**src/rtl/csr_file_ctrl.sv**
```systemverilog
// Machine-mode CSR file with trap-entry / MRET sequencer and fetch redirect.
// Optional 64-bit mcycle/minstret counters are enabled by defining CSR_COUNTERS_EN.
module csr_file_ctrl #(
   parameter logic [31:0] HART_ID     = 32'h0,
   parameter logic [31:0] MTVEC_RESET = 32'h0
) (
   input  logic        clk,
   input  logic        rst,
   input  logic [11:0] csr_addr,
   input  logic        csr_rd_en,
   input  logic        csr_wr_en,
   input  logic [31:0] csr_wdata,
   output logic [31:0] csr_rdata,
   output logic        csr_illegal,
   input  logic        trap_req,
   input  logic [31:0] trap_cause,
   input  logic [31:0] trap_pc,
   input  logic        mret_req,
   input  logic        instr_retire,
   output logic        redirect_valid,
   output logic [31:0] redirect_pc,
   output logic        busy,
   output logic        mie_global
);

   localparam logic [11:0] ADDR_MSTATUS  = 12'h300;
   localparam logic [11:0] ADDR_MTVEC    = 12'h305;
   localparam logic [11:0] ADDR_MSCRATCH = 12'h340;
   localparam logic [11:0] ADDR_MEPC     = 12'h341;
   localparam logic [11:0] ADDR_MCAUSE   = 12'h342;
   localparam logic [11:0] ADDR_MHARTID  = 12'hF14;
`ifdef CSR_COUNTERS_EN
   localparam logic [11:0] ADDR_MCYCLE    = 12'hB00;
   localparam logic [11:0] ADDR_MCYCLEH   = 12'hB80;
   localparam logic [11:0] ADDR_MINSTRET  = 12'hB02;
   localparam logic [11:0] ADDR_MINSTRETH = 12'hB82;
`endif

   typedef enum logic [1:0] {
      ST_IDLE,
      ST_TRAP,
      ST_MRET
   } state_e;

   state_e      state_q, state_d;
   logic        mie_q, mie_d;
   logic        mpie_q, mpie_d;
   logic [31:0] mtvec_q, mtvec_d;
   logic [31:0] mscratch_q, mscratch_d;
   logic [31:0] mepc_q, mepc_d;
   logic [31:0] mcause_q, mcause_d;
`ifdef CSR_COUNTERS_EN
   logic [63:0] mcycle_q, mcycle_d;
   logic [63:0] minstret_q, minstret_d;
`else
   logic        unused_retire;
   assign unused_retire = instr_retire;
`endif

   logic implemented;
   logic wr_ok;

   // NOTE: every variable driven here gets a default first, so no path can infer a latch.
   always_comb begin
      csr_rdata   = 32'h0;
      implemented = 1'b0;
      case (csr_addr)
         ADDR_MSTATUS:  begin implemented = 1'b1; csr_rdata = {24'h0, mpie_q, 3'b000, mie_q, 3'b000}; end
         ADDR_MTVEC:    begin implemented = 1'b1; csr_rdata = mtvec_q;    end
         ADDR_MSCRATCH: begin implemented = 1'b1; csr_rdata = mscratch_q; end
         ADDR_MEPC:     begin implemented = 1'b1; csr_rdata = mepc_q;     end
         ADDR_MCAUSE:   begin implemented = 1'b1; csr_rdata = mcause_q;   end
         ADDR_MHARTID:  begin implemented = 1'b1; csr_rdata = HART_ID;    end
`ifdef CSR_COUNTERS_EN
         ADDR_MCYCLE:    begin implemented = 1'b1; csr_rdata = mcycle_q[31:0];    end
         ADDR_MCYCLEH:   begin implemented = 1'b1; csr_rdata = mcycle_q[63:32];   end
         ADDR_MINSTRET:  begin implemented = 1'b1; csr_rdata = minstret_q[31:0];  end
         ADDR_MINSTRETH: begin implemented = 1'b1; csr_rdata = minstret_q[63:32]; end
`endif
         default: ;
      endcase
      csr_illegal = ((csr_rd_en || csr_wr_en) && !implemented)
                 || (csr_wr_en && (csr_addr == ADDR_MHARTID));
   end

   assign wr_ok = csr_wr_en && !csr_illegal;

   always_comb begin
      state_d    = state_q;
      mie_d      = mie_q;
      mpie_d     = mpie_q;
      mtvec_d    = mtvec_q;
      mscratch_d = mscratch_q;
      mepc_d     = mepc_q;
      mcause_d   = mcause_q;
`ifdef CSR_COUNTERS_EN
      // Counters advance in every state; a CSR write then overrides its half.
      mcycle_d   = mcycle_q + 64'd1;
      minstret_d = minstret_q + {63'h0, instr_retire};
`endif
      case (state_q)
         ST_IDLE: begin
            if (trap_req) begin
               state_d  = ST_TRAP;
               mepc_d   = trap_pc & 32'hFFFF_FFFC;
               mcause_d = trap_cause;
               mpie_d   = mie_q;
               mie_d    = 1'b0;
            end else if (mret_req) begin
               state_d = ST_MRET;
               mie_d   = mpie_q;
               mpie_d  = 1'b1;
            end else if (wr_ok) begin
               case (csr_addr)
                  ADDR_MSTATUS: begin
                     mie_d  = csr_wdata[3];
                     mpie_d = csr_wdata[7];
                  end
                  ADDR_MTVEC:    mtvec_d    = csr_wdata & 32'hFFFF_FFFC;
                  ADDR_MSCRATCH: mscratch_d = csr_wdata;
                  ADDR_MEPC:     mepc_d     = csr_wdata & 32'hFFFF_FFFC;
                  ADDR_MCAUSE:   mcause_d   = csr_wdata;
`ifdef CSR_COUNTERS_EN
                  ADDR_MCYCLE:    mcycle_d[31:0]    = csr_wdata;
                  ADDR_MCYCLEH:   mcycle_d[63:32]   = csr_wdata;
                  ADDR_MINSTRET:  minstret_d[31:0]  = csr_wdata;
                  ADDR_MINSTRETH: minstret_d[63:32] = csr_wdata;
`endif
                  default: ;
               endcase
            end
         end
         default: state_d = ST_IDLE;
      endcase
   end

   // NOTE: sequential state uses non-blocking assignments so all registers update together.
   always_ff @(posedge clk) begin
      if (rst) begin
         state_q    <= ST_IDLE;
         mie_q      <= 1'b0;
         mpie_q     <= 1'b0;
         mtvec_q    <= MTVEC_RESET & 32'hFFFF_FFFC;
         mscratch_q <= 32'h0;
         mepc_q     <= 32'h0;
         mcause_q   <= 32'h0;
`ifdef CSR_COUNTERS_EN
         mcycle_q   <= 64'h0;
         minstret_q <= 64'h0;
`endif
      end else begin
         state_q    <= state_d;
         mie_q      <= mie_d;
         mpie_q     <= mpie_d;
         mtvec_q    <= mtvec_d;
         mscratch_q <= mscratch_d;
         mepc_q     <= mepc_d;
         mcause_q   <= mcause_d;
`ifdef CSR_COUNTERS_EN
         mcycle_q   <= mcycle_d;
         minstret_q <= minstret_d;
`endif
      end
   end

   always_comb begin
      busy           = (state_q != ST_IDLE);
      redirect_valid = busy;
      case (state_q)
         ST_TRAP: redirect_pc = mtvec_q;
         ST_MRET: redirect_pc = mepc_q;
         default: redirect_pc = 32'h0;
      endcase
   end

   assign mie_global = mie_q;

endmodule

```
**config.mk**
```make
export PLATFORM = ihp-sg13g2
export DESIGN_NAME = csr_file_ctrl
export DESIGN_NICKNAME = d
export VERILOG_FILES = /design/src/rtl/csr_file_ctrl.sv
export SDC_FILE = /design/constraint.sdc
export NUM_CORES = 1
export LEC_CHECK = 0
export ABC_AREA = 1
export BUFFER_PORTS_ARGS = -buffer_cell sg13g2_buf_2
export CORE_UTILIZATION = 35
export CTS_CLUSTER_SIZE = 7
export DETAILED_ROUTE_END_ITERATION = 8
export MAX_ROUTING_LAYER = Metal4
export SETUP_SLACK_MARGIN = 0.2
export SYNTH_ARGS = -nofsm -noshare
export SYNTH_HDL_FRONTEND = slang
export SYNTH_SLANG_ARGS = --single-unit
```
**constraint.sdc**
```tcl
create_clock -name clk -period 1.6 [get_ports clk]
set_input_delay 0.08 -clock clk [delete_from_list [all_inputs] [get_ports clk]]
set_output_delay 0.08 -clock clk [all_outputs]
set_load 0.01 [all_outputs]
```
### After elaboration in Yosys (flattened, before gate mapping)

Index checks and enable logic that the tools add are counted.

| word-level totals | value |
|---|---|
| input bits | 115 |
| flip-flop bits (word level) | 130 |
| word-level logic and storage cells | 64 |
| output and inout bits | 68 |

| cells by class | value |
|---|---|
| multiplexer cells | 21 |
| bitwise logic cells | 3 |
| eq/ne operators | 9 |
| reductions and logical operators | 23 |

Operator list:

| kind | count |
|---|---|
| 32-bit two-way mux | 8 |
| 32-bit one-hot mux with 5 select lines | 1 |
| 32-bit one-hot mux with 2 select lines | 1 |
| 12-bit by 10-bit equality test with 1-bit output (second input constant) | 5 |
| 12-bit equality test (second input constant) | 1 |
| 1-bit two-way mux | 11 |
| 5-bit AND reduction | 2 |
| 2-bit nonzero test | 5 |
| 4-bit AND reduction | 2 |
| 3-bit nonzero test | 2 |
| 6-bit OR reduction | 1 |
| 1-bit logical AND | 3 |
| 1-bit NOT | 3 |
| 3-bit AND reduction | 1 |
| 3-bit OR reduction | 1 |
| 2-bit by 1-bit equality test with 1-bit output (second input constant) | 1 |
| 2-bit equality test (second input constant) | 1 |
| 1-bit logical NOT | 2 |
| 2-bit logical NOT | 1 |
| 1-bit logical OR | 2 |
| 2-bit != test (second input constant) | 1 |
| 2-bit OR reduction | 1 |

### Logic depth before layout (Yosys ltp)

Gate-level depths: netlist of run 1.

| depth | value |
|---|---|
| word-level depth | 11 |
| mapped depth | 18 |

### Worst setup path before layout of run 1

OpenSTA, ideal clock, no wires.

| path | value |
|---|---|
| path kind | input to register |
| start | input csr_addr[7] |
| end | register mcause_q[10] |
| path slack | 0.350 ns |
| arrival time | 1.129 ns |
| stages on the path | 16 |
| cells stage by stage | nor2_2 > nand3_1 > inv_1 > nand2_1 > buf_2 > nand2_1 > nor2b_1 > nand2_1 > nand3_1 > nand2_1 > buf_8 > nand3_1 > buf_4 > buf_4 > nor2b_1 > nor2_1 |

| on the way | value |
|---|---|
| word-level cells in the longest chain between the ends | 10 |
| elaborated cells between the ends (all ways) | 17 |
| those cells by class | eq/ne (6); mux (1); reduce/logical (10) |

Ends and longest elaborated chain:

| item | RTL line | RTL |
|---|---|---|
| start, declared | 9 | `input logic [11:0] csr_addr,` |
| 12-bit equality test (tied with other cells) | 67, 83 |  |
| 6-bit OR reduction (no source line) | -- |  |
| 1-bit two-way mux | 67 | `case (csr_addr)` |
| 1-bit logical NOT | 82 | `csr_illegal = ((csr_rd_en \|\| csr_wr_en) && !implemented)` |
| 1-bit logical AND | 82 |  |
| 1-bit logical OR | 83 | `\|\| (csr_wr_en && (csr_addr == ADDR_MHARTID));` |
| 1-bit logical NOT | 86 | `assign wr_ok = csr_wr_en && !csr_illegal;` |
| 1-bit logical AND | 86 |  |
| 2-bit nonzero test (no source line) | -- |  |
| 4-bit AND reduction (no source line) * | -- |  |
| end signal, assigned | 158 | `mcause_q <= mcause_d;` |
| end, declared | 51 | `logic [31:0] mcause_q, mcause_d;` |

Every way passes the cells marked *; elsewhere a longest branch is shown, timed or not.
A chain may end at the register's enable or synchronous reset.

### Worst setup path after layout of run 1

| path | value |
|---|---|
| start | register state_q[1] |
| end | output redirect_pc[3] |

| on the way | value |
|---|---|
| word-level cells in the longest chain between the ends | 2 |
| elaborated cells between the ends (all ways) | 3 |
| those cells by class | eq/ne (2); mux (1) |

Ends and longest elaborated chain:

| item | RTL line | RTL |
|---|---|---|
| start, declared | 45 | `state_e state_q, state_d;` |
| start signal, assigned | 152 | `state_q <= state_d;` |
| 2-bit equality test / 2-bit by 1-bit equality test with 1-bit output (equally long branches) | 169 | `case (state_q)` |
| 32-bit one-hot mux with 2 select lines * | 169 |  |
| end, declared | 21 | `output logic [31:0] redirect_pc,` |

Marked as above.

==> run_results.csv, run 1 <==
group,metric,value,unit
routing,wl_metal3,17900,µm
setup_path,r2r_cells,7,
yosys,yosysTopAreaCell,"dfrbpq_1",
finish,finalInstanceArea,19700,µm²
pwr,leakagePower,1410,nW
setup_path,crit_type,"reg -> out",
timing,finClkSkew,4.22,ps
finish,syn_to_final_growth,36.1,%
timing,max_freq,0.763,GHz
clock_network,clkTransAtPathRegs,20,ps
yosys,synthTopCellsByArea,"dfrbpq_1 43%, nand2_1 10%, nor2_1 9.9%, nand4_1 4.7%, a22oi_1 4.5%",
timing,fin_crit_sh,0.819,
yosys,yosysSeqAreaShare,0.433,
yosys,syn_inst,1087,
routing,drt_iter0_drc,474,
yosys,yosysTopAreaCellShare,0.433,
routing,drtPass1Iterations,6,
clock_network,clk_latency,370,ps
timing,rsz0062_at_grt,"true",
timing,setup_viol,0,
routing,wire_per_inst,26.2,µm
worst_hold_path,hp-class,"in -> reg",
finish,stdcell_count,1536,
clock_network,htreeDepth,5,
floorplan,ios,183,
yosys,syn_avg_cell_area,13.3,µm²
floorplan,initial_core_util,0.356,
routing,metal4_length,1980,µm
global_route,grt_pass1_wl,60900,µm
timing,tightest_slew,392,ps
setup_path,path_max_fanout,8,
pwr,pwr_density_cell,479,nW/µm²
global_route,groute.usage.overall,0.130,
timing,final-max-slew-violation-count,0,
placement,dpl_cell_area,17500,µm²
worst_hold_path,holdPathEnd,"mepc_q[30]$_SDFFE_PP0P_",
timing,max-slew-margin-rel,0.844,
routing,drt-total-wl,40300,µm
timing,finalHoldViolations,0,
global_route,overflow,0,
clock_network,cts_root_buffer,"buf_8",
placement,place.gp.congestion,0.683,
finish,nets,1653,
placement,io_buffers,177,
placement,place_inst,1450,
global_route,antenna_found_initial,0,
pwr,vdd_drop_max,0.0124,V
floorplan,die_y,238,µm
clock_network,cts_tree,"built",
routing,drc,0,
placement,dp_hpwl,32000,µm
job,maxCapViolations,0,
yosys,yosys.cell_types.count,27,
timing,drv_fanout,1,
setup_path,start_kind,"flop",
setup_path,arrival,1230,ps
worst_hold_path,hp-start,"trap_pc[30]",
routing,via_per_inst,5.52,
setup_path,r2r_end,"mcause_q[1]$_SDFFE_PP0P_",
clock_network,cts_buffer_depth,3,
routing,ant_nets,0,
run_status,status,"finished, violations left",
clock_network,cts_sinks,128,
yosys,syn_area,14500,µm²
floorplan,rows,53,
finish,n_antenna_cell,0,
clock_network,cts-buffers-inserted,49,
routing,dr.max_layer_used,"Metal4",
floorplan,die_x,238,µm
yosys,yosys_warnings,1,
worst_hold_path,holdPathStages,5,
floorplan,tap-cell-count,0,
timing,setup_tns,0,ps
finish,drive_above_1_share,0.222,
yosys,synth_seq_cells,128,
setup_path,critPathRequiredTime,1520,ps
floorplan,core,40700,µm²
run_status,violations,"max-fanout violations",
routing,wl_metal2,20400,µm
setup_path,reg2reg_slack,330,ps
global_route,grt_max_degree,17,
global_route,grt_pass1_vias,8778,
setup_path,cp-end-kind,"primary output",
setup_path,r2r-start,"state_q[0]$_SDFFE_PP0P_",
floorplan,dieArea,56800,µm²
routing,dr_total_vias,8484,
timing,fin_crit,1310,ps
-- cell families (layout without fill, tap and decap cells) --
family,count (synthesis),count (layout),synth area share
compound gates,162,162,0.109
buf+inv,179,500,0.0985
flops,128,128,0.433
other cells,2,130,0.00100
simple gates,616,616,0.358
-- final cells by class --
type,count,area (µm²)
timing repair buffer,364,3730
sequential,128,6270
fill,2515,21000
clock buffer,49,1500
inverter,87,483
tie,130,943
multi-input combinational,778,6790
-- cell usage after synthesis --
master,n
buf_8,13
nand4_1,62
nor4_1,1
nand2_1,208
nor2_1,197
nor2_2,4
buf_1,58
a21o_1,1
buf_2,16
nand3_1,9
nor2b_1,63
nor3_2,28
nor2b_2,1
tiehi,1
a22oi_1,60
nand3b_1,1
dfrbpq_1,128
tielo,1
a21oi_1,63
o21ai_1,38
nand2_2,3
nand2b_1,1
and2_1,1
inv_1,83
inv_2,4
nor3_1,37
buf_4,5
-- cells in the final DEF, fill, tap and decap left out --
master and n:
a21o_1 1, a21oi_1 63, a22oi_1 60, and2_1 1, buf_1 83, buf_16 16
buf_2 211, buf_4 21, buf_8 48, dfrbpq_1 128, dlygate4sd3_1 34, inv_1 82
inv_2 5, nand2_1 207, nand2_2 4, nand2b_1 1, nand3_1 9, nand3b_1 1
nand4_1 62, nor2_1 194, nor2_2 7, nor2b_1 63, nor2b_2 1, nor3_1 37
nor3_2 28, nor4_1 1, o21ai_1 38, tiehi 128, tielo 2
-- worst max-delay path, cell delays in order (launching register included) --
cell,delay (ps)
dfrbpq_1,190
inv_1,70
nor2_2,120
buf_8,120
buf_4,120
nand2_1,50
o21ai_1,60
buf_2,130
-- flip-flops by register name (all words and copies together) (netlist names) --
register    flops
mcause_q       32
mepc_q         30
mie_global      1
mpie_q          1
mscratch_q     32
mtvec_q        30
state_q         2
-- through the flow --
step | utilization | worst slack, ps | hold slack (ps) | power (mW)
after floorplan | - | 350 | 248 | 4.95
after global placement | 0.430 | 34.0 | 265 | 5.23
after detailed placement | 0.430 | 0.509 | 276 | 5.24
after CTS | 0.482 | 205 | 12.4 | 9.46
after global routing | 0.485 | 165 | 22.4 | 9.72
final | 0.485 | 290 | 36.5 | 9.45
-- layer usage --
layer / global-route usage / vias to the layer above
Metal2: 0.229 / 3772
Metal3: 0.151 / 278
Metal5: - / -
Metal4: 0.00299 / 0
Metal1: - / 4434
-- report_power, final --
part / switching [mW] / internal (mW) / total (mW)
clock network: 1.22 / 2.96 / 4.18
registers: 0.0516 / 4.48 / 4.53
logic: 0.422 / 0.317 / 0.739
total: 1.69 / 7.76 / 9.45
-- repair_timing --
item                                   in CTS  in global routing
cloned                                      0                  0
setup endpoints to repair                  48                 99
pin swaps                                   0                  4
gates resized for setup                    11                 26
endpoints found under the hold margin      62                  0
setup buffers                               1                  2
hold buffers                               34                  0
-- how the worst max path moves through the flow --
stage | to | slack [ps] | startpoint | depth (start not counted)
6_report | redirect_pc[3] | 290 | state_q[1]$_SDFFE_PP0P_ | 7
2_1_floorplan | mcause_q[10]$_SDFFE_PP0P_ | 350 | csr_addr[7] | 16
3_3_place_gp | mtvec_q[22]$_SDFFE_PP0P_ | 30 | csr_addr[2] | 13
4_1_cts | csr_rdata[3] | 210 | csr_addr[7] | 11
3_5_place_dp | mtvec_q[22]$_SDFFE_PP0P_ | 0.5 | csr_addr[2] | 13
5_1_grt | csr_rdata[23] | 170 | csr_addr[0] | 13
Note: power is estimated with default switching activity, not from simulation.
==> run 2: changes to the inputs <==
clock period = 1.1 ns   (was 1.6 ns; I/O delays follow)
==> run 2 against run 1 <==
  * The run ends with max-fanout violations, negative setup slack unresolved
  * Die area unchanged
  * Total power up 50%
  * Worst hold slack worse by 13 ps
  * Global-route usage up 0.52 points
  * Register-to-register slack worse by 480 ps
  * Clock power up 46%
  * Cell count up 6.0%
  * Flip-flop and latch count unchanged
  * Via count up 5.1%
  * Largest cell class unchanged
  * Clock skew up 7.3 ps
==> run_results.csv, run 2 (synthesis gave the netlist of run 1 again) <==
group,metric,value,unit
run_status,status,"finished, violations left",
run_status,violations,"max-fanout violations, negative setup slack",
finish,fill_cells,2231,
pwr,power_frac_clock,0.430,
setup_path,cp_slowest_cell,"nor2b_2",
floorplan,initial_core_util,0.356,
clock_network,cts_buffer_depth,3,
routing,via_per_inst,5.48,
global_route,grt_pass1_wl,63600,µm
finish,final_cell_mix,"195 x buf_2, 128 x dfrbpq_1, 128 x tiehi",
finish,multiInputGateArea,7670,µm²
routing,wire_per_inst,26.6,µm
timing,max-slew-margin-rel,0.885,
setup_path,reg2reg_slack,-150,ps
routing,drt-total-wl,43400,µm
floorplan,die_y,238,µm
finish,final_util,0.576,
pwr,p_sw,2.62,mW
placement,place.gp.congestion,0.681,
setup_path,path_max_fanout,7,
global_route,groute.usage.overall,0.135,
worst_hold_path,hp-start,"trap_cause[27]",
finish,final-seq-area,6270,µm²
timing,fin_crit,1300,ps
pwr,power,14.2,mW
pwr,vdd_drop_max,0.0194,V
setup_path,crit_chain,"buf_16, nand2_2, inv_2, nand3_1, buf_1, buf_1, buf_2, nor3_2, nor2_2, nand2_2, nand3_1, inv_1, nand2_2, nor2b_2, buf_8, buf_16, nand2_2, nand2_2, nor2_2",
pwr,internal-power,11.6,mW
worst_hold_path,holdPathStages,5,
routing,dr_total_vias,8916,
global_route,antenna_found_initial,0,
setup_path,cp-end-kind,"flop",
setup_path,start_kind,"primary input",
clock_network,cts_sinks,128,
clock_network,cts_root_buffer,"buf_8",
pwr,pwr_density_cell,607,nW/µm²
finish,drive_above_1_share,0.390,
routing,ant_nets,0,
pwr,swShare,0.184,
timing,setup_viol,186,
timing,rsz0062_at_grt,"true",
timing,drv_fanout,1,
worst_hold_path,holdPathEnd,"mcause_q[27]$_SDFFE_PP0P_",
floorplan,core,40700,µm²
timing,max_freq,0.772,GHz
global_route,grt_max_degree,17,
timing,fin_crit_sh,1.18,
routing,drc,0,
setup_path,r2r-start,"state_q[1]$_SDFFE_PP0P_",
floorplan,dieArea,56800,µm²
timing,setup_slack,-196,ps
setup_path,crit_type,"in -> reg",
setup_path,worst_path_largest_cell_delay,150,ps
clock_network,clk_latency,370,ps
worst_hold_path,hp-class,"in -> reg",
job,maxCapViolations,0,
clock_network,clkTransAtPathRegs,20,ps
floorplan,rows,53,
setup_path,arrival,1540,ps
routing,drt_iter0_drc,520,
clock_network,cts-buffers-inserted,49,
timing,finalHoldViolations,0,
finish,reg_top3,"mcause_q (32), mscratch_q (32)",
timing,tightest_slew,288,ps
routing,drtPass1Iterations,5,
placement,io_buffers,177,
setup_path,r2r_end,"mepc_q[8]$_SDFFE_PP0P_",
setup_path,r2r_cells,11,
global_route,grt_pass1_vias,9198,
pwr,leakagePower,1290,nW
finish,final_common_cell,"buf_2",
setup_path,critPathRequiredTime,1350,ps
clock_network,cts_tree,"built",
finish,nets,1745,
clock_network,htreeDepth,5,
setup_path,crit_top_cell,"nand2_2",
pwr,p_comb_frac,0.106,
floorplan,ios,183,
placement,dp_hpwl,32900,µm
timing,final-max-slew-violation-count,0,
timing,finClkSkew,11.5,ps
global_route,overflow,0,
floorplan,tap-cell-count,0,
pwr,pwr-share-seq,0.465,
finish,n_antenna_cell,0,
floorplan,die_x,238,µm
finish,syn_to_final_growth,61.6,%
[run 2: cell types whose count changed in the layout (fill, tap and decap cells not counted), sizes merged]
cell / previous run / this run
dlygate4sd3: 34 / 49
buf: 379 / 456
[run 2: worst max-delay path, delay by kind of cell]
kind / cells / cell delay [ps]
buf+inv: 8 / 640
simple gates: 11 / 850
[run 2: how the worst max path moves through the flow]
stage	from	endpoint	cells past startpoint
2_1_floorplan	csr_addr[5]	mcause_q[10]$_SDFFE_PP0P_	16
3_3_place_gp	csr_addr[2]	mcause_q[1]$_SDFFE_PP0P_	15
3_5_place_dp	csr_addr[2]	mcause_q[1]$_SDFFE_PP0P_	15
4_1_cts	csr_addr[10]	csr_rdata[3]	13
5_1_grt	csr_addr[8]	mscratch_q[7]$_SDFFE_PP0P_	19
6_report	csr_addr[8]	mscratch_q[7]$_SDFFE_PP0P_	19
[run 2: final cells by class]
cell class	count	area share
sequential	128	0.268
tie	130	0.0403
inverter	87	0.0212
multi-input combinational	778	0.327
clock buffer	49	0.0642
timing repair buffer	456	0.279
[run 2: what timing repair did]
item                                    CTS  global route
hold endpoints to repair                 78             0
endpoints found under the setup margin  190           191
cloned                                    0             0
hold buffers                             49             0
setup buffers                            13            17
pin swaps                                16            77
resized for setup                        95           207
[run 2: power by group through the flow]
stage	clock, mW	combinational [mW]	sequential (mW)
floorplan	0	0.591	6.61
global placement	0	1.09	6.63
detailed placement	0	1.10	6.64
CTS	6.13	1.27	6.59
global route	6.39	1.62	6.61
finish	6.11	1.50	6.60
[run 2: through the flow]
step / worst slack (ps) / instance area (µm²) / cells / hold WS (ps) / setup TNS (ps)
floorplan: -111 / 15700 / 1215 / 223 / -12370
global placement: -403 / 18800 / 1500 / 240 / -50760
detailed placement: -475 / 18800 / 1500 / 240 / -57000
CTS: -166 / 21800 / 1611 / 0.0104 / -15800
global route: -280 / 23400 / 1628 / 8.94 / -40350
finish: -196 / 23400 / 1628 / 23.2 / -24980
[run 2: routing by layer]
metal / global-route usage / routed length, µm / share of wire
Metal4: 0.00544 / 2160 / 0.050
Metal2: 0.244 / 22900 / 0.53
Metal3: 0.150 / 18300 / 0.42
Metal5: - / 0 / 0
==> run 3: changes to the inputs <==
SKIP_LAST_GASP = 1   (was not set)
==> run 3 against run 2 <==
  * Sequential power hardly changed
  * Register-to-register slack hardly changed
  * Largest power group unchanged
  * Largest cell class unchanged
  * Clock skew is 1.4 ps lower
  * The flow still finishes with violations (max-fanout violations, negative setup slack)
  * Sequential share of layout area is 0.15 points higher
==> run_results.csv, run 3 (synthesis gave the netlist of run 1 again) <==
group,metric,value,unit
setup_path,r2r_cells,13,
global_route,grt_max_degree,17,
global_route,grt_use_metal2,0.243,
setup_path,cp_slowest_cell,"nor2b_2",
finish,nets,1745,
floorplan,die_y,238,µm
worst_hold_path,hp-start,"trap_cause[21]",
timing,fin_crit,1300,ps
finish,final_cell_mix,"194 x buf_2, 128 x dfrbpq_1, 128 x tiehi",
job,maxCapViolations,0,
routing,drt-total-wl,42900,µm
routing,drt_iter0_drc,575,
pwr,power,14.2,mW
finish,syn_to_final_growth,60.7,%
setup_path,cp.depth,19,
setup_path,path_max_fanout,7,
global_route,groute.usage.overall,0.134,
routing,wl_metal2,22600,µm
worst_hold_path,hp-class,"in -> reg",
routing,wl_metal3,18300,µm
finish,drive_above_1_share,0.376,
setup_path,critPathBufInv,8,
setup_path,crit_family,"simple AND/OR/NAND/NOR gates",
floorplan,rows,53,
clock_network,cts_root_buffer,"buf_8",
setup_path,crit_type,"in -> reg",
timing,final-max-slew-violation-count,0,
placement,io_buffers,177,
routing,ant_nets,0,
setup_path,crit_chain,"buf_16, nand2_2, inv_2, nand3_1, buf_1, buf_1, buf_2, nor3_2, nor2_2, nand2_2, nand3_1, inv_1, nand2_2, nor2b_2, buf_8, buf_16, nand2_2, nand2_2, nor2_2",
clock_network,htreeDepth,5,
clock_network,cts-buffers-inserted,49,
global_route,antenna_found_initial,0,
setup_path,reg2reg_slack,-150,ps
clock_network,cts_buffer_depth,3,
setup_path,arrival,1560,ps
setup_path,cp-end-kind,"flop",
setup_path,critPathRequiredTime,1350,ps
routing,wire_per_inst,26.3,µm
global_route,grt-busiest-layer,"Metal2",
clock_network,cts_tree,"built",
routing,drc,0,
finish,reg_top3,"mcause_q (32), mscratch_q (32)",
floorplan,tap-cell-count,0,
clock_network,cts_sinks,128,
timing,max-slew-margin-rel,0.887,
timing,drv_fanout,1,
pwr,pwr_density_cell,610,nW/µm²
global_route,overflow,0,
routing,dr_total_vias,8946,
clock_network,clk_latency,370,ps
setup_path,start_kind,"primary input",
floorplan,ios,183,
global_route,grt_util_metal4,0.00590,
timing,fin_crit_sh,1.19,
floorplan,die_x,238,µm
routing,via_per_inst,5.50,
clock_network,clkTransAtPathRegs,20,ps
routing,drtPass1Iterations,5,
finish,stdcell_count,1628,
floorplan,dieArea,56800,µm²
timing,rsz0062_at_grt,"true",
placement,place_inst,1500,
timing,setup_slack,-205,ps
floorplan,initial_core_util,0.356,
setup_path,worst_path_largest_cell_delay,140,ps
timing,tightest_slew,284,ps
timing,finalHoldViolations,0,
placement,place.gp.congestion,0.681,
global_route,grt_use_metal3,0.150,
timing,setup_viol,186,
setup_path,critical_path.startpoint,"csr_addr[9]",
finish,final_common_cell,"buf_2",
pwr,leakagePower,1290,nW
timing,finClkSkew,10.1,ps
routing,metal4_length,1970,µm
setup_path,endpoint,"mscratch_q[7]$_SDFFE_PP0P_",
setup_path,crit_top_cell,"nand2_2",
global_route,grt_pass1_wl,63400,µm
run_status,status,"finished, violations left",
floorplan,core,40700,µm²
setup_path,r2r-start,"state_q[1]$_SDFFE_PP0P_",
finish,n_antenna_cell,0,
run_status,violations,"max-fanout violations, negative setup slack",
timing,max_freq,0.766,GHz
placement,dp_hpwl,32900,µm
pwr,vdd_drop_max,0.0242,V
global_route,grt_pass1_vias,9200,
setup_path,r2r_end,"mcause_q[1]$_SDFFE_PP0P_",
[run 3: through the flow]
| step | util | area [µm²] | hold slack [ps] | worst slack, ps | TNS [ps] |
|---|---|---|---|---|---|
| final | 0.572 | 23300 | 22.9 | -205 | -28160 |
| after CTS | 0.535 | 21800 | 0.873 | -166 | -18790 |
| after global routing | 0.572 | 23300 | 12.8 | -313 | -45650 |
| after detailed placement | 0.462 | 18800 | 240 | -475 | -57000 |
| after global placement | 0.462 | 18800 | 240 | -403 | -50760 |
| after floorplan | - | 15700 | 223 | -111 | -12370 |
[run 3: where the power goes]
part / internal (mW) / switching [mW] / total [mW]
registers: 6.52 / 0.0839 / 6.60
logic: 0.765 / 0.722 / 1.49
clock network: 4.30 / 1.80 / 6.10
total: 11.6 / 2.60 / 14.2
[run 3: area by class of cell]
cell class	count	area, µm²
Timing Repair Buffer	456	6510
Clock buffer	49	1500
Multi-Input combinational cell	778	7550
Inverter	87	497
Fill cell	2237	17400
Tie cell	130	943
Sequential cell	128	6270
[run 3: per-layer routing]
| layer | vias to the layer above | part of all wire |
|---|---|---|
| Metal4 | 0 | 0.046 |
| Metal1 | 4622 | - |
| Metal2 | 4054 | 0.53 |
| Metal5 | - | 0 |
| Metal3 | 270 | 0.43 |
[run 3: worst min-delay path: stages]
cell and delay, ps:
buf_2 60, a21oi_1 60, nand4_1 50, nand2_1 50
nor2_1 50
[run 3: worst min path at each step]
stage | end | slack, ps | cells past startpoint
6_report | mcause_q[21]$_SDFFE_PP0P_ | 20 | 5
5_1_grt | mcause_q[15]$_SDFFE_PP0P_ | 10 | 5
4_1_cts | mepc_q[18]$_SDFFE_PP0P_ | 0.9 | 5
3_5_place_dp | mtvec_q[28]$_SDFFE_PP0P_ | 240 | 2
3_3_place_gp | mtvec_q[28]$_SDFFE_PP0P_ | 240 | 2
2_1_floorplan | mtvec_q[10]$_SDFFE_PP0P_ | 220 | 2
[run 3: what timing repair did]
| item | CTS | global route |
|---|---|---|
| hold buffers | 50 | 0 |
| setup buffers | 13 | 16 |
| hold endpoints to repair | 79 | 0 |
| resized for setup | 79 | 199 |
| setup endpoints to repair | 190 | 191 |
| pin swaps | 16 | 81 |
